This run uses the IHP SG13G2 PDK with a modified .lib file. The gates' delay, capacitance and power values were changed, so the results differ from those of the original IHP SG13G2. The other PDK files (.lef, .gds, wire RC) are unchanged.

==> src/rtl/cvs_pkg.sv <==
// Shared types for the board-test logic unit: per-output function codes and their evaluation.
package cvs_pkg;

    localparam int unsigned OP_W = 3;

    typedef enum logic [OP_W-1:0] {
        OP_PASS,
        OP_AND,
        OP_OR,
        OP_NOT,
        OP_XOR,
        OP_NAND,
        OP_ZERO,
        OP_ONE
    } logic_op_e;

    function automatic logic apply_op(logic_op_e op, logic a, logic b);
        logic r;
        r = 1'b0;
        case (op)
            OP_PASS: r = a;
            OP_AND:  r = a & b;
            OP_OR:   r = a | b;
            OP_NOT:  r = ~a;
            OP_XOR:  r = a ^ b;
            OP_NAND: r = ~(a & b);
            OP_ZERO: r = 1'b0;
            OP_ONE:  r = 1'b1;
        endcase
        return r;
    endfunction

endpackage

==> src/rtl/cvs_debounce.sv <==
// One switch channel: two-flop synchroniser, stable-count debouncer and registered edge pulses.
module cvs_debounce #(
    parameter int unsigned DEBOUNCE_CYCLES = 300_000
) (
    input  logic clk_i,
    input  logic rst_i,
    input  logic raw_i,
    output logic db_o,
    output logic rise_o,
    output logic fall_o
);

    localparam int unsigned CW = $clog2(DEBOUNCE_CYCLES + 1);
    localparam logic [CW-1:0] CNT_LAST = CW'(DEBOUNCE_CYCLES - 1);

    logic [1:0]    sync_q;
    logic [CW-1:0] cnt_q;
    logic          db_q;
    logic          db_dly_q;
    logic          rise_q;
    logic          fall_q;

    always_ff @(posedge clk_i) begin
        if (rst_i) begin
            sync_q   <= '0;
            cnt_q    <= '0;
            db_q     <= 1'b0;
            db_dly_q <= 1'b0;
            rise_q   <= 1'b0;
            fall_q   <= 1'b0;
        end else begin
            sync_q   <= {sync_q[0], raw_i};
            db_dly_q <= db_q;
            // Edges are taken from the committed level, so they trail in_db by one cycle.
            rise_q   <= db_q & ~db_dly_q;
            fall_q   <= ~db_q & db_dly_q;
            if (sync_q[1] == db_q) begin
                cnt_q <= '0;
            end else if (cnt_q == CNT_LAST) begin
                db_q  <= sync_q[1];
                cnt_q <= '0;
            end else begin
                cnt_q <= cnt_q + CW'(1);
            end
        end
    end

    assign db_o   = db_q;
    assign rise_o = rise_q;
    assign fall_o = fall_q;

endmodule

==> src/rtl/cvs_logic_unit.sv <==
// Conditioned switch inputs feeding run-time selectable two-input logic outputs,
// plus the divided slow LED clock and its toggle tick.
module cvs_logic_unit
    import cvs_pkg::*;
#(
    parameter int unsigned NUM_IN          = 5,
    parameter int unsigned NUM_OUT         = 4,
    parameter int unsigned DEBOUNCE_CYCLES = 300_000,
    parameter int unsigned DIV_COUNT       = 100_000_000,
    localparam int unsigned SELW = (NUM_IN > 1) ? $clog2(NUM_IN) : 1
) (
    input  logic                    clk_300,
    input  logic                    rst,
    input  logic [NUM_IN-1:0]       in,
    input  logic [NUM_OUT*OP_W-1:0] op,
    input  logic [NUM_OUT*SELW-1:0] a_sel,
    input  logic [NUM_OUT*SELW-1:0] b_sel,
    output logic [NUM_OUT-1:0]      out,
    output logic [NUM_IN-1:0]       in_db,
    output logic [NUM_IN-1:0]       rise,
    output logic [NUM_IN-1:0]       fall,
    output logic                    clk_slow,
    output logic                    slow_tick
);

    localparam int unsigned PADW = 1 << SELW;
    localparam int unsigned DIVW = (DIV_COUNT > 1) ? $clog2(DIV_COUNT) : 1;
    localparam logic [DIVW-1:0] DIV_LAST = DIVW'(DIV_COUNT - 1);

    for (genvar i = 0; i < NUM_IN; i++) begin : g_ch
        cvs_debounce #(
            .DEBOUNCE_CYCLES(DEBOUNCE_CYCLES)
        ) u_db (
            .clk_i (clk_300),
            .rst_i (rst),
            .raw_i (in[i]),
            .db_o  (in_db[i]),
            .rise_o(rise[i]),
            .fall_o(fall[i])
        );
    end

    // Zero padding up to the full select range makes out-of-range indices read as 0.
    logic [PADW-1:0]    db_pad;
    logic [NUM_OUT-1:0] out_d;
    logic [NUM_OUT-1:0] out_q;

    assign db_pad = PADW'(in_db);

    always_comb begin
        out_d = '0;
        for (int unsigned k = 0; k < NUM_OUT; k++) begin
            out_d[k] = apply_op(logic_op_e'(op[OP_W*k +: OP_W]),
                                db_pad[a_sel[SELW*k +: SELW]],
                                db_pad[b_sel[SELW*k +: SELW]]);
        end
    end

    logic [DIVW-1:0] div_q;
    logic            clk_slow_q;
    logic            slow_tick_q;

    always_ff @(posedge clk_300) begin
        if (rst) begin
            out_q       <= '0;
            div_q       <= '0;
            clk_slow_q  <= 1'b0;
            slow_tick_q <= 1'b0;
        end else begin
            out_q       <= out_d;
            slow_tick_q <= (div_q == DIV_LAST);
            if (div_q == DIV_LAST) begin
                div_q      <= '0;
                clk_slow_q <= ~clk_slow_q;
            end else begin
                div_q <= div_q + DIVW'(1);
            end
        end
    end

    assign out       = out_q;
    assign clk_slow  = clk_slow_q;
    assign slow_tick = slow_tick_q;

endmodule

==> config.mk <==
export PLATFORM = ihp-sg13g2
export DESIGN_NAME = cvs_logic_unit
export DESIGN_NICKNAME = d
export VERILOG_FILES = /design/src/rtl/cvs_pkg.sv /design/src/rtl/cvs_debounce.sv /design/src/rtl/cvs_logic_unit.sv
export SDC_FILE = /design/constraint.sdc
export NUM_CORES = 1
export LEC_CHECK = 0
export BUFFER_PORTS_ARGS = -buffer_cell sg13g2_buf_2
export CAP_MARGIN = 0
export CELL_PAD_IN_SITES_DETAIL_PLACEMENT = 1
export CELL_PAD_IN_SITES_GLOBAL_PLACEMENT = 1
export CORE_MARGIN = 35
export CORE_UTILIZATION = 53
export CTS_BUF_LIST = sg13g2_buf_4 sg13g2_buf_8
export DETAILED_ROUTE_END_ITERATION = 7
export LIB_FILES = /design/modified/sg13g2_stdcell_typ_1p20V_25C.lib
export PLACE_DENSITY = 0.95
export SYNTH_ARGS = -nofsm -noshare
export SYNTH_HDL_FRONTEND = slang
export SYNTH_SLANG_ARGS = --single-unit
==> constraint.sdc <==
create_clock -name clk_300 -period 2.38 [get_ports clk_300]
set_input_delay 0.357 -clock clk_300 [delete_from_list [all_inputs] [get_ports clk_300]]
set_output_delay 0.357 -clock clk_300 [all_outputs]
set_load 0.02 [all_outputs]
==> ihp-sg13g2_excerpts/config.mk <==
# Some lines of ihp-sg13g2/config.mk
# A value set with ?= is a default, which the design's own settings replace.
export DONT_USE_CELLS += \
sg13g2_lgcp_1 \
sg13g2_sighold \
sg13g2_slgcp_1 \
sg13g2_dfrbp_2
export MIN_ROUTING_LAYER    ?= Metal2
export MAX_ROUTING_LAYER    ?= Metal5
==> ihp-sg13g2_excerpts/tech.lef <==
# Some lines of ihp-sg13g2/lef/sg13g2_tech.lef
LAYER Metal1
  TYPE ROUTING ;
  DIRECTION HORIZONTAL ;
  PITCH 0.42 ;
  WIDTH 0.16 ;
END Metal1
LAYER Metal2
  TYPE ROUTING ;
  DIRECTION VERTICAL ;
  PITCH 0.48 ;
  WIDTH 0.20 ;
END Metal2
LAYER Metal3
  TYPE ROUTING ;
  DIRECTION HORIZONTAL ;
  PITCH 0.42 ;
  WIDTH 0.20 ;
END Metal3
LAYER Metal4
  TYPE ROUTING ;
  DIRECTION VERTICAL ;
  PITCH 0.48 ;
  WIDTH 0.20 ;
END Metal4
LAYER Metal5
  TYPE ROUTING ;
  DIRECTION HORIZONTAL ;
  PITCH 0.42 ;
  WIDTH 0.20 ;
END Metal5
# Some lines of ihp-sg13g2/lef/sg13g2_stdcell.lef
SITE CoreSite
  CLASS CORE ;
  SIZE 0.48 BY 3.78 ;
END CoreSite
==> ihp-sg13g2_excerpts/setRC.tcl <==
# Some lines of ihp-sg13g2/setRC.tcl
# Resistance in kohm and capacitance in pF, per um of wire. Final timing uses extracted values instead.
set_layer_rc -layer Metal2 -resistance 2.53519E-03 -capacitance 1.69121E-04
set_layer_rc -layer Metal3 -resistance 1.54329E-03 -capacitance 1.82832E-04
set_layer_rc -layer Metal4 -resistance 6.31424E-04 -capacitance 1.66454E-04
set_layer_rc -layer Metal5 -resistance 6.84051E-04 -capacitance 8.57431E-05
set_wire_rc -signal -resistance 2.07259E-03 -capacitance 1.73072E-04
set_wire_rc -clock -resistance 2.48603E-03 -capacitance 1.44812E-04
==> ihp-sg13g2_excerpts/modified/cells.lib <==
/* modified .lib: these are not the original PDK's values */
/* Excerpt of the modified library that the flow read. It holds, for a selection of cell families,
   the type with the most total area after synthesis (run 1). Some cells of the worst setup path
   after synthesis (run 1) are included. Some of that path's arcs have their delay table, with only
   the index points near the path's slews and loads. The other tables are samples, cut to their
   first index points. Everything else is left out. */
/* /design/modified/sg13g2_stdcell_typ_1p20V_25C.lib (modified) */
library (sg13g2_stdcell_typ_1p20V_25C) {
  delay_model : table_lookup;
  capacitive_load_unit (1,pf);
  leakage_power_unit : "1pW";
  time_unit : "1ns";
  voltage_unit : "1V";
  nom_voltage : 1.2;
  power_lut_template (POWER_7x7ds1) {
    variable_1 : input_transition_time;
    variable_2 : total_output_net_capacitance;
  }
  lu_table_template (TIMING_DELAY_7x7ds1) {
    variable_1 : input_net_transition;
    variable_2 : total_output_net_capacitance;
  }
  power_lut_template (passive_POWER_7x1ds1) {
    variable_1 : input_transition_time;
  }
  cell (sg13g2_a21oi_1) {
    area : 9.072;
    cell_leakage_power : 58.3833;
    pin (Y) {
      direction : "output";
      function : "!((A1*A2)+B1)";
      timing () {
        related_pin : "A1";
        timing_sense : negative_unate;
        timing_type : combinational;
        cell_fall (TIMING_DELAY_7x7ds1) {
          index_1 ("0.0186, 0.0966");
          index_2 ("0.001, 0.0234, 0.039");
          values ( \
            "0.0410667, 0.139648, 0.206235", \
            "0.0713779, 0.183338, 0.250527" \
          );
        }
      }
    }
    pin (A1) {
      direction : "input";
      capacitance : 0.00340573;
    }
    pin (A2) {
      direction : "input";
      capacitance : 0.00344592;
    }
    pin (B1) {
      direction : "input";
      capacitance : 0.00325247;
    }
  }
  cell (sg13g2_and2_1) {
    area : 9.072;
    cell_leakage_power : 114.216;
    pin (X) {
      direction : "output";
      function : "(A*B)";
      timing () {
        related_pin : "A";
        timing_sense : positive_unate;
        timing_type : combinational;
        cell_rise (TIMING_DELAY_7x7ds1) {
          index_1 ("0.0186, 0.0966");
          index_2 ("0.001, 0.0234");
          values ( \
            "0.0682864, 0.139134", \
            "0.101442, 0.173292" \
          );
        }
      }
    }
    pin (A) {
      direction : "input";
      capacitance : 0.0033816;
    }
    pin (B) {
      direction : "input";
      capacitance : 0.00337304;
    }
  }
  cell (sg13g2_buf_1) {
    area : 7.2576;
    cell_leakage_power : 58.468;
    pin (X) {
      direction : "output";
      function : "A";
    }
    pin (A) {
      direction : "input";
      capacitance : 0.00226339;
    }
  }
  cell (sg13g2_buf_4) {
    area : 14.5152;
    pin (X) {
      direction : "output";
      function : "A";
      timing () {
        related_pin : "A";
        timing_sense : positive_unate;
        timing_type : combinational;
        cell_fall (TIMING_DELAY_7x7ds1) {
          index_1 ("0.174, 0.3294, 0.6408");
          index_2 ("0.001, 0.0936");
          values ( \
            "0.079696, 0.122765", \
            "0.102172, 0.148342", \
            "0.131871, 0.184015" \
          );
        }
      }
    }
    pin (A) {
      direction : "input";
      capacitance : 0.00370215;
    }
  }
  cell (sg13g2_dfrbpq_1) {
    area : 48.9888;
    cell_leakage_power : 214.417;
    pin (Q) {
      direction : "output";
      function : "IQ";
      timing () {
        related_pin : "CLK";
        timing_sense : non_unate;
        timing_type : rising_edge;
        cell_rise (TIMING_DELAY_7x7ds1) {
          index_1 ("0.0186, 0.0966, 0.174");
          index_2 ("0.001, 0.0234, 0.039");
          values ( \
            "0.181322, 0.257005, 0.307252", \
            "0.224904, 0.301254, 0.351635", \
            "0.25468, 0.33089, 0.381258" \
          );
        }
      }
    }
    pin (CLK) {
      direction : "input";
      capacitance : 0.00288047;
      internal_power () {
        rise_power (passive_POWER_7x1ds1) {
          index_1 ("0.0186, 0.0966, 0.174");
          values ( \
            "0.00883744, 0.0085284, 0.00854952" \
          );
        }
      }
    }
    pin (D) {
      direction : "input";
      capacitance : 0.0014764;
    }
    pin (RESET_B) {
      direction : "input";
      capacitance : 0.00529013;
    }
    ff (IQ,IQN) {
      clear : "RESET_B'";
      clocked_on : "CLK";
      next_state : "D";
    }
  }
  cell (sg13g2_inv_1) {
    area : 5.4432;
    cell_leakage_power : 41.5821;
    pin (Y) {
      direction : "output";
      function : "!(A)";
      timing () {
        related_pin : "A";
        timing_sense : negative_unate;
        timing_type : combinational;
        cell_rise (TIMING_DELAY_7x7ds1) {
          index_1 ("0.0186, 0.0966, 0.174");
          index_2 ("0.001, 0.0234, 0.039");
          values ( \
            "0.0222099, 0.0916887, 0.138388", \
            "0.0430201, 0.137569, 0.186129", \
            "0.053416, 0.173912, 0.228136" \
          );
        }
      }
    }
    pin (A) {
      direction : "input";
      capacitance : 0.0041578;
    }
  }
  cell (sg13g2_mux2_1) {
    area : 18.144;
    cell_leakage_power : 103.462;
    pin (X) {
      direction : "output";
      function : "(!S*A0)+(S*A1)";
      timing () {
        related_pin : "A0";
        timing_sense : positive_unate;
        timing_type : combinational;
        cell_rise (TIMING_DELAY_7x7ds1) {
          index_1 ("0.0186, 0.0966");
          index_2 ("0.001, 0.0234, 0.039");
          values ( \
            "0.0925374, 0.175255, 0.227248", \
            "0.134134, 0.217242, 0.269348" \
          );
        }
      }
    }
    pin (A0) {
      direction : "input";
      capacitance : 0.00361472;
    }
    pin (A1) {
      direction : "input";
      capacitance : 0.00374999;
    }
    pin (S) {
      direction : "input";
      capacitance : 0.0065654;
    }
  }
  cell (sg13g2_nand3_1) {
    area : 9.072;
    cell_leakage_power : 68.876;
    pin (Y) {
      direction : "output";
      function : "!(A*B*C)";
    }
    pin (A) {
      direction : "input";
      capacitance : 0.00348452;
    }
    pin (B) {
      direction : "input";
      capacitance : 0.00364148;
    }
    pin (C) {
      direction : "input";
      capacitance : 0.0036048;
    }
  }
  cell (sg13g2_nand4_1) {
    area : 10.8864;
    pin (Y) {
      direction : "output";
      function : "!(A*B*C*D)";
      timing () {
        related_pin : "D";
        timing_sense : negative_unate;
        timing_type : combinational;
        cell_fall (TIMING_DELAY_7x7ds1) {
          index_1 ("0.0186, 0.0966, 0.174, 0.3294");
          index_2 ("0.001, 0.0234");
          values ( \
            "0.0862746, 0.271326", \
            "0.113146, 0.301584", \
            "0.13156, 0.325973", \
            "0.15859, 0.368176" \
          );
        }
      }
    }
    pin (A) {
      direction : "input";
      capacitance : 0.00347395;
    }
    pin (B) {
      direction : "input";
      capacitance : 0.00364251;
    }
    pin (C) {
      direction : "input";
      capacitance : 0.00366517;
    }
    pin (D) {
      direction : "input";
      capacitance : 0.0036292;
    }
  }
  cell (sg13g2_nor2_1) {
    area : 7.2576;
    cell_leakage_power : 35.6571;
    pin (Y) {
      direction : "output";
      function : "!(A+B)";
      internal_power () {
        related_pin : "B";
        rise_power (POWER_7x7ds1) {
          index_1 ("0.0186, 0.0966, 0.174");
          index_2 ("0.001, 0.0234");
          values ( \
            "0.00249055, 0.00295639", \
            "0.00239755, 0.00267397", \
            "0.00256935, 0.00264931" \
          );
        }
      }
    }
    pin (A) {
      direction : "input";
      capacitance : 0.00389207;
    }
    pin (B) {
      direction : "input";
      capacitance : 0.0037364;
    }
  }
  cell (sg13g2_nor3_2) {
    area : 16.3296;
    pin (Y) {
      direction : "output";
      function : "!(A+B+C)";
      timing () {
        related_pin : "B";
        timing_sense : negative_unate;
        timing_type : combinational;
        cell_rise (TIMING_DELAY_7x7ds1) {
          index_1 ("0.0966, 0.174, 0.3294");
          index_2 ("0.001, 0.0468");
          values ( \
            "0.0776419, 0.259685", \
            "0.0903103, 0.282467", \
            "0.105981, 0.325968" \
          );
        }
      }
    }
    pin (A) {
      direction : "input";
      capacitance : 0.0073724;
    }
    pin (B) {
      direction : "input";
      capacitance : 0.0073623;
    }
    pin (C) {
      direction : "input";
      capacitance : 0.00713197;
    }
  }
  cell (sg13g2_o21ai_1) {
    area : 9.072;
    cell_leakage_power : 89.9144;
    pin (Y) {
      direction : "output";
      function : "!((A1+A2)*B1)";
      timing () {
        related_pin : "A1";
        timing_sense : negative_unate;
        timing_type : combinational;
        cell_rise (TIMING_DELAY_7x7ds1) {
          index_1 ("0.0186, 0.0966, 0.174");
          index_2 ("0.001, 0.0234");
          values ( \
            "0.0721888, 0.241517", \
            "0.102976, 0.276515", \
            "0.122995, 0.306466" \
          );
        }
      }
    }
    pin (A1) {
      direction : "input";
      capacitance : 0.00364127;
    }
    pin (A2) {
      direction : "input";
      capacitance : 0.00360785;
    }
    pin (B1) {
      direction : "input";
      capacitance : 0.0034664;
    }
  }
  cell (sg13g2_or3_1) {
    area : 12.7008;
    cell_leakage_power : 67.0577;
    pin (X) {
      direction : "output";
      function : "(A+B+C)";
      timing () {
        related_pin : "A";
        timing_sense : positive_unate;
        timing_type : combinational;
        cell_rise (TIMING_DELAY_7x7ds1) {
          index_1 ("0.0186, 0.0966, 0.174");
          index_2 ("0.001, 0.0234");
          values ( \
            "0.0529362, 0.108402", \
            "0.0864624, 0.142251", \
            "0.109256, 0.16594" \
          );
        }
      }
    }
    pin (A) {
      direction : "input";
      capacitance : 0.0038654;
    }
    pin (B) {
      direction : "input";
      capacitance : 0.00376617;
    }
    pin (C) {
      direction : "input";
      capacitance : 0.00358059;
    }
  }
  cell (sg13g2_tiehi) {
    area : 7.2576;
    cell_leakage_power : 24.9684;
    pin (L_HI) {
      direction : "output";
      function : "1";
    }
  }
  cell (sg13g2_xor2_1) {
    area : 14.5152;
    cell_leakage_power : 86.864;
    pin (X) {
      direction : "output";
      function : "(A^B)";
      timing () {
        related_pin : "A";
        timing_sense : non_unate;
        timing_type : combinational;
        cell_rise (TIMING_DELAY_7x7ds1) {
          index_1 ("0.0186, 0.0966");
          index_2 ("0.001, 0.0234, 0.039");
          values ( \
            "0.0375848, 0.122027, 0.179861", \
            "0.0558973, 0.143211, 0.201233" \
          );
        }
      }
      internal_power () {
        related_pin : "B";
        rise_power (POWER_7x7ds1) {
          index_1 ("0.0186, 0.0966");
          index_2 ("0.001, 0.0234");
          values ( \
            "0.00756998, 0.00712394", \
            "0.0068276, 0.00676847" \
          );
        }
      }
    }
    pin (A) {
      direction : "input";
      capacitance : 0.00804338;
    }
    pin (B) {
      direction : "input";
      capacitance : 0.00718985;
    }
  }
}
Results with the modified .lib:
# The excerpt's cells in the synthesized netlist (run 1)

Instances and area:

| cell type        | count | area of all instances (µm²) |
|---|---|---|
| dfrbpq_1         | 158   | 7,740.2 |
| xor2_1           | 62    | 899.9 |
| nor2_1           | 123   | 892.7 |
| buf_1            | 74    | 537.1 |
| mux2_1           | 23    | 417.3 |
| nand3_1          | 45    | 408.2 |
| nand4_1          | 33    | 359.3 |
| and2_1           | 29    | 263.1 |
| a21oi_1          | 28    | 254.0 |
| o21ai_1          | 21    | 190.5 |
| inv_1            | 31    | 168.7 |
| or3_1            | 6     | 76.2 |
| buf_4            | 2     | 29.0 |
| nor3_2           | 1     | 16.3 |
| tiehi            | 1     | 7.3 |
| other types (19) | 242   | 2,597.9 |
| all cells        | 879   | 14,857.8 |

# Slew, load and delay along the worst setup path after synthesis (run 1)

No wires, ideal clock.

Kind: reg2reg
Clock arrival at the launching flip-flop: 0.0000 ns

Arcs:

| cell type | timing arc | transitions | slew at the input (ns) | fanout | load (pF) | arc delay (ns) | output arrival (ns) |
|---|---|---|---|---|---|---|---|
| dfrbpq_1  | CLK->Q     | rise->rise  | 0.0000                 | 3      | 0.0157    | 0.2204         | 0.2204 |
| nand4_1   | C->Y       | rise->fall  | 0.0853                 | 4      | 0.0220    | 0.2826         | 0.5031 |
| nor3_2    | B->Y       | fall->rise  | 0.2821                 | 3      | 0.0113    | 0.1487         | 0.6518 |
| nand4_1   | D->Y       | rise->fall  | 0.1172                 | 4      | 0.0141    | 0.2292         | 0.8809 |
| buf_4     | A->X       | fall->fall  | 0.1989                 | 10     | 0.0380    | 0.1007         | 0.9816 |
| o21ai_1   | A1->Y      | fall->rise  | 0.0316                 | 1      | 0.0034    | 0.0953         | 1.0770 |
| a21oi_1   | A1->Y      | rise->fall  | 0.0828                 | 1      | 0.0015    | 0.0684         | 1.1454 |

Arrival: 1.1454 ns
Required time: 2.2282 ns
Path slack: 1.0829 ns

Results with the modified .lib:
==> impl_metrics.csv, run 1 <==
group,metric,value,unit
power,combPwrFrac,2.7,%
grt,grt_busiest_layer,"Metal2",
grt,grt.overflow.total,0,
synthesis,avgSynthCellArea,16.90,um2
critical_path,reg2reg_to,"g_ch[3].u_db.cnt_q[5]",
power,switching_power,947.0,uW
die,start_util,54.72,%
synthesis,yosysUniqueCellTypes,34,
clock_network,cts.clk_slew.worst_paths,0.02,ns
sta,finalHoldViolCount,0,
power,pwr-share-seq,52.0,%
die,die_w,237.4,um
final_layout,antennaDiodeCount,0,
sta,setup_tns,0,ns
die,tap_cells,0,
grt,antenna_found_initial,0,
sta,fin_hold_ws,0.2804,ns
placed_design,gp_congestion,0.5000,
sta,worst_pin_slew,0.4339,ns
synthesis,synth_area_leaders,"dfrbpq_1 52%, xor2_1 6.1%, nor2_1 6.0%, xnor2_1 4.2%, buf_1 3.6%",
synthesis,synth_top_cell_area_share,52.10,%
grt,first_global_vias,6713,
sta,setup_viol,0,
critical_path,critPathLaunch,"g_ch[3].u_db.cnt_q[2]",
sta,finClkSkew,0.004897,ns
power,power.leakage,0.2585,uW
critical_path,crit_path_end,"g_ch[3].u_db.cnt_q[5]",
grt,gr-usage-metal3,9.153,%
status,status,"finished, violations left",
min_path,hold_path.class,"reg2reg",
detailed_routing,drt_iter0_drc,238,
die,fp-row-count,43,
sta,rsz0062_at_grt,"no",
synthesis,syn_inst,879,
synthesis,synth_seq_cells,158,
critical_path,cp_max_fo,8,
sta,drv_slew,0,
power,power.density,322.6,nW/um2
clock_network,root_buffer,"buf_8",
synthesis,ys_warn_count,1,
detailed_routing,viasPerCell,5.828,
synthesis,syn-cell-area,14860,um2
detailed_routing,drtAntennaViolNets,0,
clock_network,cts_max_path_buffers,3,
detailed_routing,wl_per_cell,26.62,um
power,p_int,4652,uW
sta,period_share,75.13,%
clock_network,numCtsBuffers,49,
power,p_sw_share,16.91,%
power,clkPwrFrac,45.3,%
clock_network,insertion_delay,0.18,ns
detailed_routing,drc,0,
die,die_area,56380,um2
grt,grt_pass1_wl,45.56,mm
clock_network,cts_resized,0,
grt,grtUsagemetal2,19.65,%
sta,fin_crit,1.788,ns
power,power,5599,uW
status,violations,"fanout limit",
flow_run,drv_cap,0,
grt,grt_max_degree,17,
critical_path,critPathLaunchType,"flop",
final_layout,area_growth,16.82,%
critical_path,crit_type,"reg2reg",
clock_network,cts-htree-levels,5,
synthesis,yosys.area.top_type,"dfrbpq_1",
synthesis,synthFlopType,"dfrbpq_1",
grt,track_usage,6.970,%
placed_design,io_buffers,63,
final_layout,finalNetCount,1144,
sta,relSlewSlack,82.70,%
die,die_h,237.4,um
die,core-area,27150,um2
critical_path,end_kind,"flop",
grt,gr-usage-metal4,0.2406,%
sta,drv_fanout,1,
final_layout,n_fill_cell,1754,
power,peakVddDrop,3.333,mV
critical_path,r2r_start,"g_ch[3].u_db.cnt_q[2]",
critical_path,arrival,1.82,ns
final_layout,final_util,63.93,%
placed_design,dp_hpwl,20.30,mm
final_layout,drive_above_1_share,10.99,%
synthesis,synth.yosys.seq_area_share,52.10,%
die,io-pin-count,64,
detailed_routing,drt-total-wl,29.31,mm
clock_network,clock_sinks,158,
clock_network,cts_tree,"done",
clock_network,hold_buffers,0,
critical_path,reg2reg_depth,7,
sta,fin_ws,0.5918,ns
sta,fmax,559.2,MHz
min_path,worstHoldStart,"g_ch[4].u_db.db_dly_q",
detailed_routing,drtPass1Iterations,4,
placed_design,pre_cts_slack,0.6865,ns
clock_network,postCtsSetupRepairBufs,0,
critical_path,rrSetupSlack,0.59,ns
final_layout,final_cell_mix,"158 x dfrbpq_1, 158 x tiehi, 123 x nor2_1",
detailed_routing,vias,6417,
critical_path,worstPathRequired,2.41,ns
-- synth_stat cells, drive strengths merged (17+ instances only) --
library cell,count
and2,29
nand2,55
nor4,17
nand4,33
nor2b,37
a21oi,28
nor3,24
xnor2,43
dfrbpq,158
inv,31
o21ai,21
buf,83
nand3,45
mux2,23
xor2,62
nor2,123
-- sequential cells by signal, indices dropped and copies added, names as in the netlist --
signal              flops
slow_tick               1
g_ch.u_db.fall_o        5
g_ch.u_db.db_dly_q      5
g_ch.u_db.rise_o        5
g_ch.u_db.db_o          5
g_ch.u_db.sync_q       10
div_q                  27
out                     4
clk_slow                1
g_ch.u_db.cnt_q        95
-- routing by layer --
layer | up-vias | share of wire, % | wire length [um]
Metal5 | - | 0 | 0
Metal4 | 0 | 3.9 | 1150
Metal3 | 163 | 36 | 10530
Metal2 | 2927 | 60 | 17640
Metal1 | 3327 | - | -
-- per-stage QoR --
stage,cell area (um2),cells
after floorplan,16000,1036
after global placement,16170,1050
after detailed placement,16170,1050
after CTS,17360,1101
after global routing,17360,1101
final,17360,1101
-- power by group through the flow --
stage,clock network (uW),logic [uW],registers [uW]
after floorplan,0,87.4,2920
after global placement,0,138,2930
after detailed placement,0,141,2930
after CTS,2560,144,2910
after global routing,2690,168,2910
final,2540,152,2910
-- worst max-delay path, cell delays in order, from the launching register on --
cell	delay, ns
dfrbpq_1	0.26
nand4_1	0.37
nor3_1	0.30
nand4_1	0.23
nand2_1	0.14
buf_1	0.13
buf_1	0.14
nor2_1	0.07
-- final cells by class --
cell class / instances / area (um2) / share of cell area (%)
Tie cell: 158 / 1147 / 6.607
Inverter: 31 / 168.7 / 0.9722
Timing Repair Buffer: 97 / 818.3 / 4.715
Sequential cell: 158 / 7740 / 44.60
Multi-Input combinational cell: 606 / 6298 / 36.28
Clock buffer: 51 / 1185 / 6.826
-- worst min path at each step --
| stage | to | slack, ns | cells past startpoint |
|---|---|---|---|
| after detailed placement | g_ch[4].u_db.rise_o | 0.27 | 1 |
| after global routing | g_ch[0].u_db.sync_q[0] | 0.27 | 2 |
| final | g_ch[4].u_db.rise_o | 0.28 | 1 |
| after floorplan | g_ch[4].u_db.rise_o | 0.27 | 1 |
| after global placement | g_ch[4].u_db.rise_o | 0.28 | 1 |
| after CTS | g_ch[4].u_db.rise_o | 0.28 | 1 |
-- cell families (layout without fill, tap and decap cells) --
family	after synthesis	in the layout	synth area share [%]
AOI/OAI and AO/OA	64	64	4.248
xor gates and xnor gates	105	105	10.26
buffers and inverters	114	179	5.471
DFF	158	158	52.10
muxes	23	23	2.809
other	1	158	0.04885
and+or+nand+nor	414	414	25.07
(Power assumes the default switching activity.)
==> run 2, diff against run 1 <==
--- a/config.mk
+++ b/config.mk
@@ -10,11 +10,11 @@
 export CELL_PAD_IN_SITES_DETAIL_PLACEMENT = 1
 export CELL_PAD_IN_SITES_GLOBAL_PLACEMENT = 1
 export CORE_MARGIN = 35
-export CORE_UTILIZATION = 53
+export CORE_UTILIZATION = 45
 export CTS_BUF_LIST = sg13g2_buf_4 sg13g2_buf_8
 export DETAILED_ROUTE_END_ITERATION = 7
 export LIB_FILES = /design/modified/sg13g2_stdcell_typ_1p20V_25C.lib
-export PLACE_DENSITY = 0.95
+export PLACE_DENSITY = 0.87
 export SYNTH_ARGS = -nofsm -noshare
 export SYNTH_HDL_FRONTEND = slang
 export SYNTH_SLANG_ARGS = --single-unit
==> constraint.sdc (replaced) <==
create_clock -name clk_300 -period 1.5 [get_ports clk_300]
set_input_delay 0.225 -clock clk_300 [delete_from_list [all_inputs] [get_ports clk_300]]
set_output_delay 0.225 -clock clk_300 [all_outputs]
set_load 0.02 [all_outputs]
Results with the modified .lib:
==> run 2 against run 1 <==
  * The run still ends with fanout limit unresolved
  * Global-route usage shrank 1.2 points
  * Setup slack lost 0.48 ns
  * Cell count increased by 1.9%
  * Highest routed layer unchanged
  * Register-to-register slack worse by 0.48 ns
  * Wire length fell by 8.7%
  * Worst hold slack lost 0.11 ns
  * Design area up 0.96%
  * Sequential cell count is the same
  * Sequential power is 59% higher
  * Sequential share of layout area shrank 0.42 points
  * Clock power up 56%
==> impl_metrics.csv, run 2 (synthesized netlist as in run 1, its figures left out) <==
group,metric,value,unit
sta,drv_fanout,1,
placed_design,gp_congestion,0.4907,
die,tap_cells,0,
final_layout,seq_area,7740,um2
die,fp-row-count,47,
sta,finalHoldViolCount,0,
power,peakVddDrop,9.629,mV
clock_network,root_buffer,"buf_8",
final_layout,multi_input_area,6301,um2
placed_design,io_buffers,63,
power,pwr-share-seq,52.4,%
flow_run,drv_cap,0,
clock_network,cts-htree-levels,5,
final_layout,n_fill_cell,2142,
die,die_h,251.7,um
detailed_routing,viasPerCell,5.469,
clock_network,cts_resized,0,
sta,fin_crit,1.385,ns
status,status,"finished, violations left",
final_layout,largest_registers,"g_ch.u_db.cnt_q x95, div_q x27, g_ch.u_db.sync_q x10",
critical_path,end_kind,"flop",
detailed_routing,drt-total-wl,26.77,mm
sta,setup_tns,0,ns
power,power,8817,uW
die,die_area,63360,um2
status,violations,"fanout limit",
min_path,hold_path.class,"in2reg",
clock_network,insertion_delay,0.18,ns
detailed_routing,drt_iter0_drc,264,
critical_path,crit_type,"reg2reg",
sta,setup_viol,0,
clock_network,numCtsBuffers,49,
critical_path,critPathLaunchType,"flop",
sta,relSlewSlack,88.92,%
power,clkPwrFrac,44.9,%
die,core-area,32230,um2
grt,first_global_vias,6761,
placed_design,dp_hpwl,20.88,mm
sta,finClkSkew,0.003266,ns
detailed_routing,drc,0,
die,io-pin-count,64,
detailed_routing,drtAntennaViolNets,0,
die,die_w,251.7,um
sta,rsz0062_at_grt,"no",
sta,period_share,92.35,%
clock_network,cts.clk_slew.worst_paths,0.02,ns
power,switching_power,1437,uW
final_layout,area_growth,17.94,%
final_layout,antennaDiodeCount,0,
final_layout,finalNetCount,1165,
final_layout,regMostFlops,"g_ch.u_db.cnt_q",
clock_network,postCtsSetupRepairBufs,0,
critical_path,arrival,1.43,ns
sta,fin_hold_ws,0.1727,ns
sta,fmax,721.9,MHz
critical_path,worstPathRequired,1.54,ns
clock_network,clock_sinks,158,
detailed_routing,drtPass1Iterations,4,
grt,track_usage,5.746,%
final_layout,largest_reg_flops,95,
clock_network,cts_tree,"done",
grt,grt.overflow.total,0,
power,p_sw_share,16.29,%
sta,drv_slew,0,
grt,grt_pass1_wl,43.14,mm
power,power.density,503.2,nW/um2
detailed_routing,wl_per_cell,23.86,um
clock_network,hold_buffers,0,
clock_network,cts_max_path_buffers,3,
power,p_int,7380,uW
critical_path,cp_max_fo,6,
detailed_routing,vias,6136,
power,power.leakage,0.3959,uW
final_layout,final_cell_mix,"158 x dfrbpq_1, 158 x tiehi, 123 x nor2_1",
power,combPwrFrac,2.7,%
die,start_util,46.09,%
grt,grt_max_degree,17,
sta,worst_pin_slew,0.2778,ns
grt,antenna_found_initial,0,
final_layout,drive_above_1_share,11.41,%
-- run 2: cell type report --
type | instances | area share [%]
timing repair buffer | 118 | 5.602
inverter | 31 | 0.9629
tie | 158 | 6.544
clock buffer | 51 | 6.761
sequential | 158 | 44.17
multi-input combinational | 606 | 35.96
-- run 2: final timing paths --
kind	start	endpoint	slack, ns	cells past startpoint
worst max-delay path	g_ch[1].u_db.cnt_q[7]	g_ch[1].u_db.cnt_q[15]	0.11	6
worst min-delay path	in[3]	g_ch[3].u_db.sync_q[0]	0.17	2
worst max register to register	g_ch[1].u_db.cnt_q[7]	g_ch[1].u_db.cnt_q[15]	0.11	6
worst min register to register	g_ch[0].u_db.sync_q[0]	g_ch[0].u_db.sync_q[1]	0.28	1
-- run 2: stage by stage --
stage               setup slack, ns  cells  utilization [%]  area [um2]
finish                       0.1147   1122            54.36       17520
global route                0.02016   1122            54.36       17520
CTS                          0.1200   1122            54.35       17520
detailed placement           0.1252   1071            50.68       16340
global placement             0.1425   1071            50.68       16340
floorplan                    0.2029   1036                -       16000
-- run 2: power by group through the flow --
stage	Sequential [uW]	Combinational (uW)	Clock, uW
final	4620	236	3960
after global routing	4620	264	4220
after CTS	4620	228	4020
after detailed placement	4640	227	0
after global placement	4640	220	0
after floorplan	4640	139	0
-- run 2: routing by layer --
layer   global-route usage (%)  share of wire (%)  routed length [um]
Metal4                  0.1301                1.3                 351
Metal2                   15.46                 61               16400
Metal5                       0                  0                   0
Metal3                   8.172                 37               10020
-- run 2: worst max-delay path, cell delays in order (launching register included) --
cell      delay (ns)
dfrbpq_1        0.26
and4_1          0.21
nand3_1         0.21
nor3_1          0.20
nand2b_1        0.20
buf_1           0.12
nor2_1          0.05
==> run 3, diff against run 2 <==
--- a/config.mk
+++ b/config.mk
@@ -15,6 +15,7 @@
 export DETAILED_ROUTE_END_ITERATION = 7
 export LIB_FILES = /design/modified/sg13g2_stdcell_typ_1p20V_25C.lib
 export PLACE_DENSITY = 0.87
+export RECOVER_POWER = 50
 export SYNTH_ARGS = -nofsm -noshare
 export SYNTH_HDL_FRONTEND = slang
 export SYNTH_SLANG_ARGS = --single-unit
==> constraint.sdc (replaced) <==
create_clock -name clk_300 -period 1.5 [get_ports clk_300]
set_input_delay 0.3 -clock clk_300 [delete_from_list [all_inputs] [get_ports clk_300]]
set_output_delay 0.3 -clock clk_300 [all_outputs]
set_load 0.02 [all_outputs]
Results with the modified .lib:
==> run 3 against run 2 <==
  * The run still ends with fanout limit unresolved
  * Via count increased by 0.47%
  * Combinational power about the same
  * Wire length increased by 1.1%
  * Clock-buffer cell count unchanged
  * Power decreased by 0.10%
  * Clock skew increased by 0.00067 ns
  * Sequential power about the same
  * Largest power group unchanged
  * Design area decreased by 0.19%
  * Worst hold slack improved by 0.074 ns
  * Sequential cell count unchanged
  * Setup slack got worse by 0.0012 ns
  * Maximum frequency about the same
==> impl_metrics.csv, run 3 (synthesized netlist as in run 1, its figures left out) <==
group,metric,value,unit
final_layout,largest_registers,"g_ch.u_db.cnt_q x95, div_q x27, g_ch.u_db.sync_q x10",
detailed_routing,drt_iter0_drc,242,
clock_network,cts_max_path_buffers,3,
placed_design,dp_hpwl,20.96,mm
final_layout,antennaDiodeCount,0,
critical_path,crit_cells,6,
critical_path,critPathLaunch,"g_ch[3].u_db.cnt_q[2]",
critical_path,cpPeakStageDelay,0.27,ns
die,fp-row-count,47,
die,start_util,46.09,%
sta,worst_pin_slew,0.2848,ns
detailed_routing,vias,6165,
grt,grt.overflow.total,0,
detailed_routing,wl_per_cell,24.13,um
power,power,8808,uW
critical_path,reg2reg_to,"g_ch[3].u_db.cnt_q[16]",
sta,finalHoldViolCount,0,
flow_run,drv_cap,0,
final_layout,final_util,54.26,%
min_path,hold_path.class,"in2reg",
power,peakVddDrop,5.554,mV
power,power.density,503.6,nW/um2
die,die_area,63360,um2
grt,first_global_vias,6535,
critical_path,critPathLaunchType,"flop",
clock_network,postCtsSetupRepairBufs,0,
critical_path,arrival,1.43,ns
clock_network,cts_resized,0,
clock_network,cts_tree,"done",
critical_path,worstPathRequired,1.54,ns
sta,relSlewSlack,88.64,%
die,die_h,251.7,um
clock_network,root_buffer,"buf_8",
sta,finClkSkew,0.003936,ns
sta,period_share,92.43,%
critical_path,crit_family,"simple AND/OR/NAND/NOR gates",
final_layout,area_growth,17.72,%
detailed_routing,drc,0,
critical_path,crit_path_end,"g_ch[3].u_db.cnt_q[16]",
critical_path,path_buf_inv,1,
grt,grt_pass1_wl,42.29,mm
status,violations,"fanout limit",
clock_network,clock_sinks,158,
grt,antenna_found_initial,0,
sta,drv_fanout,1,
critical_path,cp_common_cell,"nand4_1",
clock_network,numCtsBuffers,49,
critical_path,end_kind,"flop",
critical_path,cpMaxStageDelayCell,"dfrbpq_1",
clock_network,cts-htree-levels,5,
die,core-area,32230,um2
placed_design,gp_congestion,0.4948,
sta,fmax,721.2,MHz
critical_path,cp_max_fo,8,
power,power.leakage,0.3942,uW
critical_path,crit_type,"reg2reg",
clock_network,insertion_delay,0.18,ns
status,status,"finished, violations left",
final_layout,regMostFlops,"g_ch.u_db.cnt_q",
detailed_routing,drtPass1Iterations,4,
detailed_routing,drtAntennaViolNets,0,
detailed_routing,viasPerCell,5.495,
critical_path,cp_cell_sequence,"nand4_1 -> nor3_1 -> nand4_1 -> nand2_2 -> buf_2 -> nor2_1",
critical_path,rrSetupSlack,0.11,ns
detailed_routing,drt-total-wl,27.07,mm
die,tap_cells,0,
final_layout,final_cell_mix,"158 x dfrbpq_1, 158 x tiehi, 123 x nor2_1",
placed_design,io_buffers,63,
critical_path,r2r_start,"g_ch[3].u_db.cnt_q[2]",
die,die_w,251.7,um
critical_path,reg2reg_depth,6,
final_layout,finalNetCount,1165,
clock_network,cts.clk_slew.worst_paths,0.02,ns
clock_network,hold_buffers,0,
grt,grt_max_degree,17,
sta,fin_crit,1.387,ns
sta,drv_slew,0,
min_path,worstHoldStart,"in[1]",
die,io-pin-count,64,
final_layout,drive_above_1_share,9.269,%
final_layout,largest_reg_flops,95,
grt,track_usage,5.693,%
sta,setup_viol,0,
-- run 3: area by class of cell --
cell class              count  area [um2]
fillers                  2175       14740
clock buffers              51        1185
tie cells                 158        1147
multi-input cells         606        6307
flip-flops and latches    158        7740
repair buffers            118       943.5
inverters                  31       168.7
-- run 3: worst reg2reg max path, stage by stage (launching register included) --
cell      delay (ns)
dfrbpq_1        0.27
nand4_1         0.18
nor3_1          0.19
nand4_1         0.26
nand2_2         0.19
buf_2           0.11
nor2_1          0.04
-- run 3: metrics by stage --
stage / cells / setup WS (ns) / cell area [um2] / hold WS (ns) / setup TNS [ns]
5_1_grt: 1122 / -0.0005171 / 17490 / 0.2205 / -0.0005171
4_1_cts: 1122 / 0.07946 / 17560 / 0.2294 / 0
3_3_place_gp: 1071 / 0.1514 / 16380 / 0.2737 / 0
2_1_floorplan: 1036 / 0.2029 / 16000 / 0.2653 / 0
6_report: 1122 / 0.1135 / 17490 / 0.2469 / 0
3_5_place_dp: 1071 / 0.09495 / 16380 / 0.2767 / 0
-- run 3: power breakdown --
group          switching, uW  internal, uW  total (uW)
clock network           1270          2690        3960
logic                    149          83.7         233
registers               14.0          4610        4620
-- run 3: worst min path at each step --
| stage | to | slack (ns) | cells past startpoint |
|---|---|---|---|
| after global routing | g_ch[1].u_db.sync_q[0] | 0.22 | 2 |
| after CTS | g_ch[1].u_db.sync_q[0] | 0.23 | 2 |
| after global placement | g_ch[4].u_db.sync_q[1] | 0.27 | 1 |
| after detailed placement | g_ch[4].u_db.sync_q[1] | 0.28 | 1 |
| final | g_ch[1].u_db.sync_q[0] | 0.25 | 2 |
| after floorplan | g_ch[4].u_db.rise_o | 0.27 | 1 |
-- run 3: per-layer routing --
| layer | wire, um | track usage [%] | up-vias |
|---|---|---|---|
| Metal2 | 16280 | 15.76 | 2703 |
| Metal5 | 0 | 0 | - |
| Metal3 | 10010 | 7.835 | 92 |
| Metal1 | - | - | 3370 |
| Metal4 | 786 | 0.01370 | 0 |
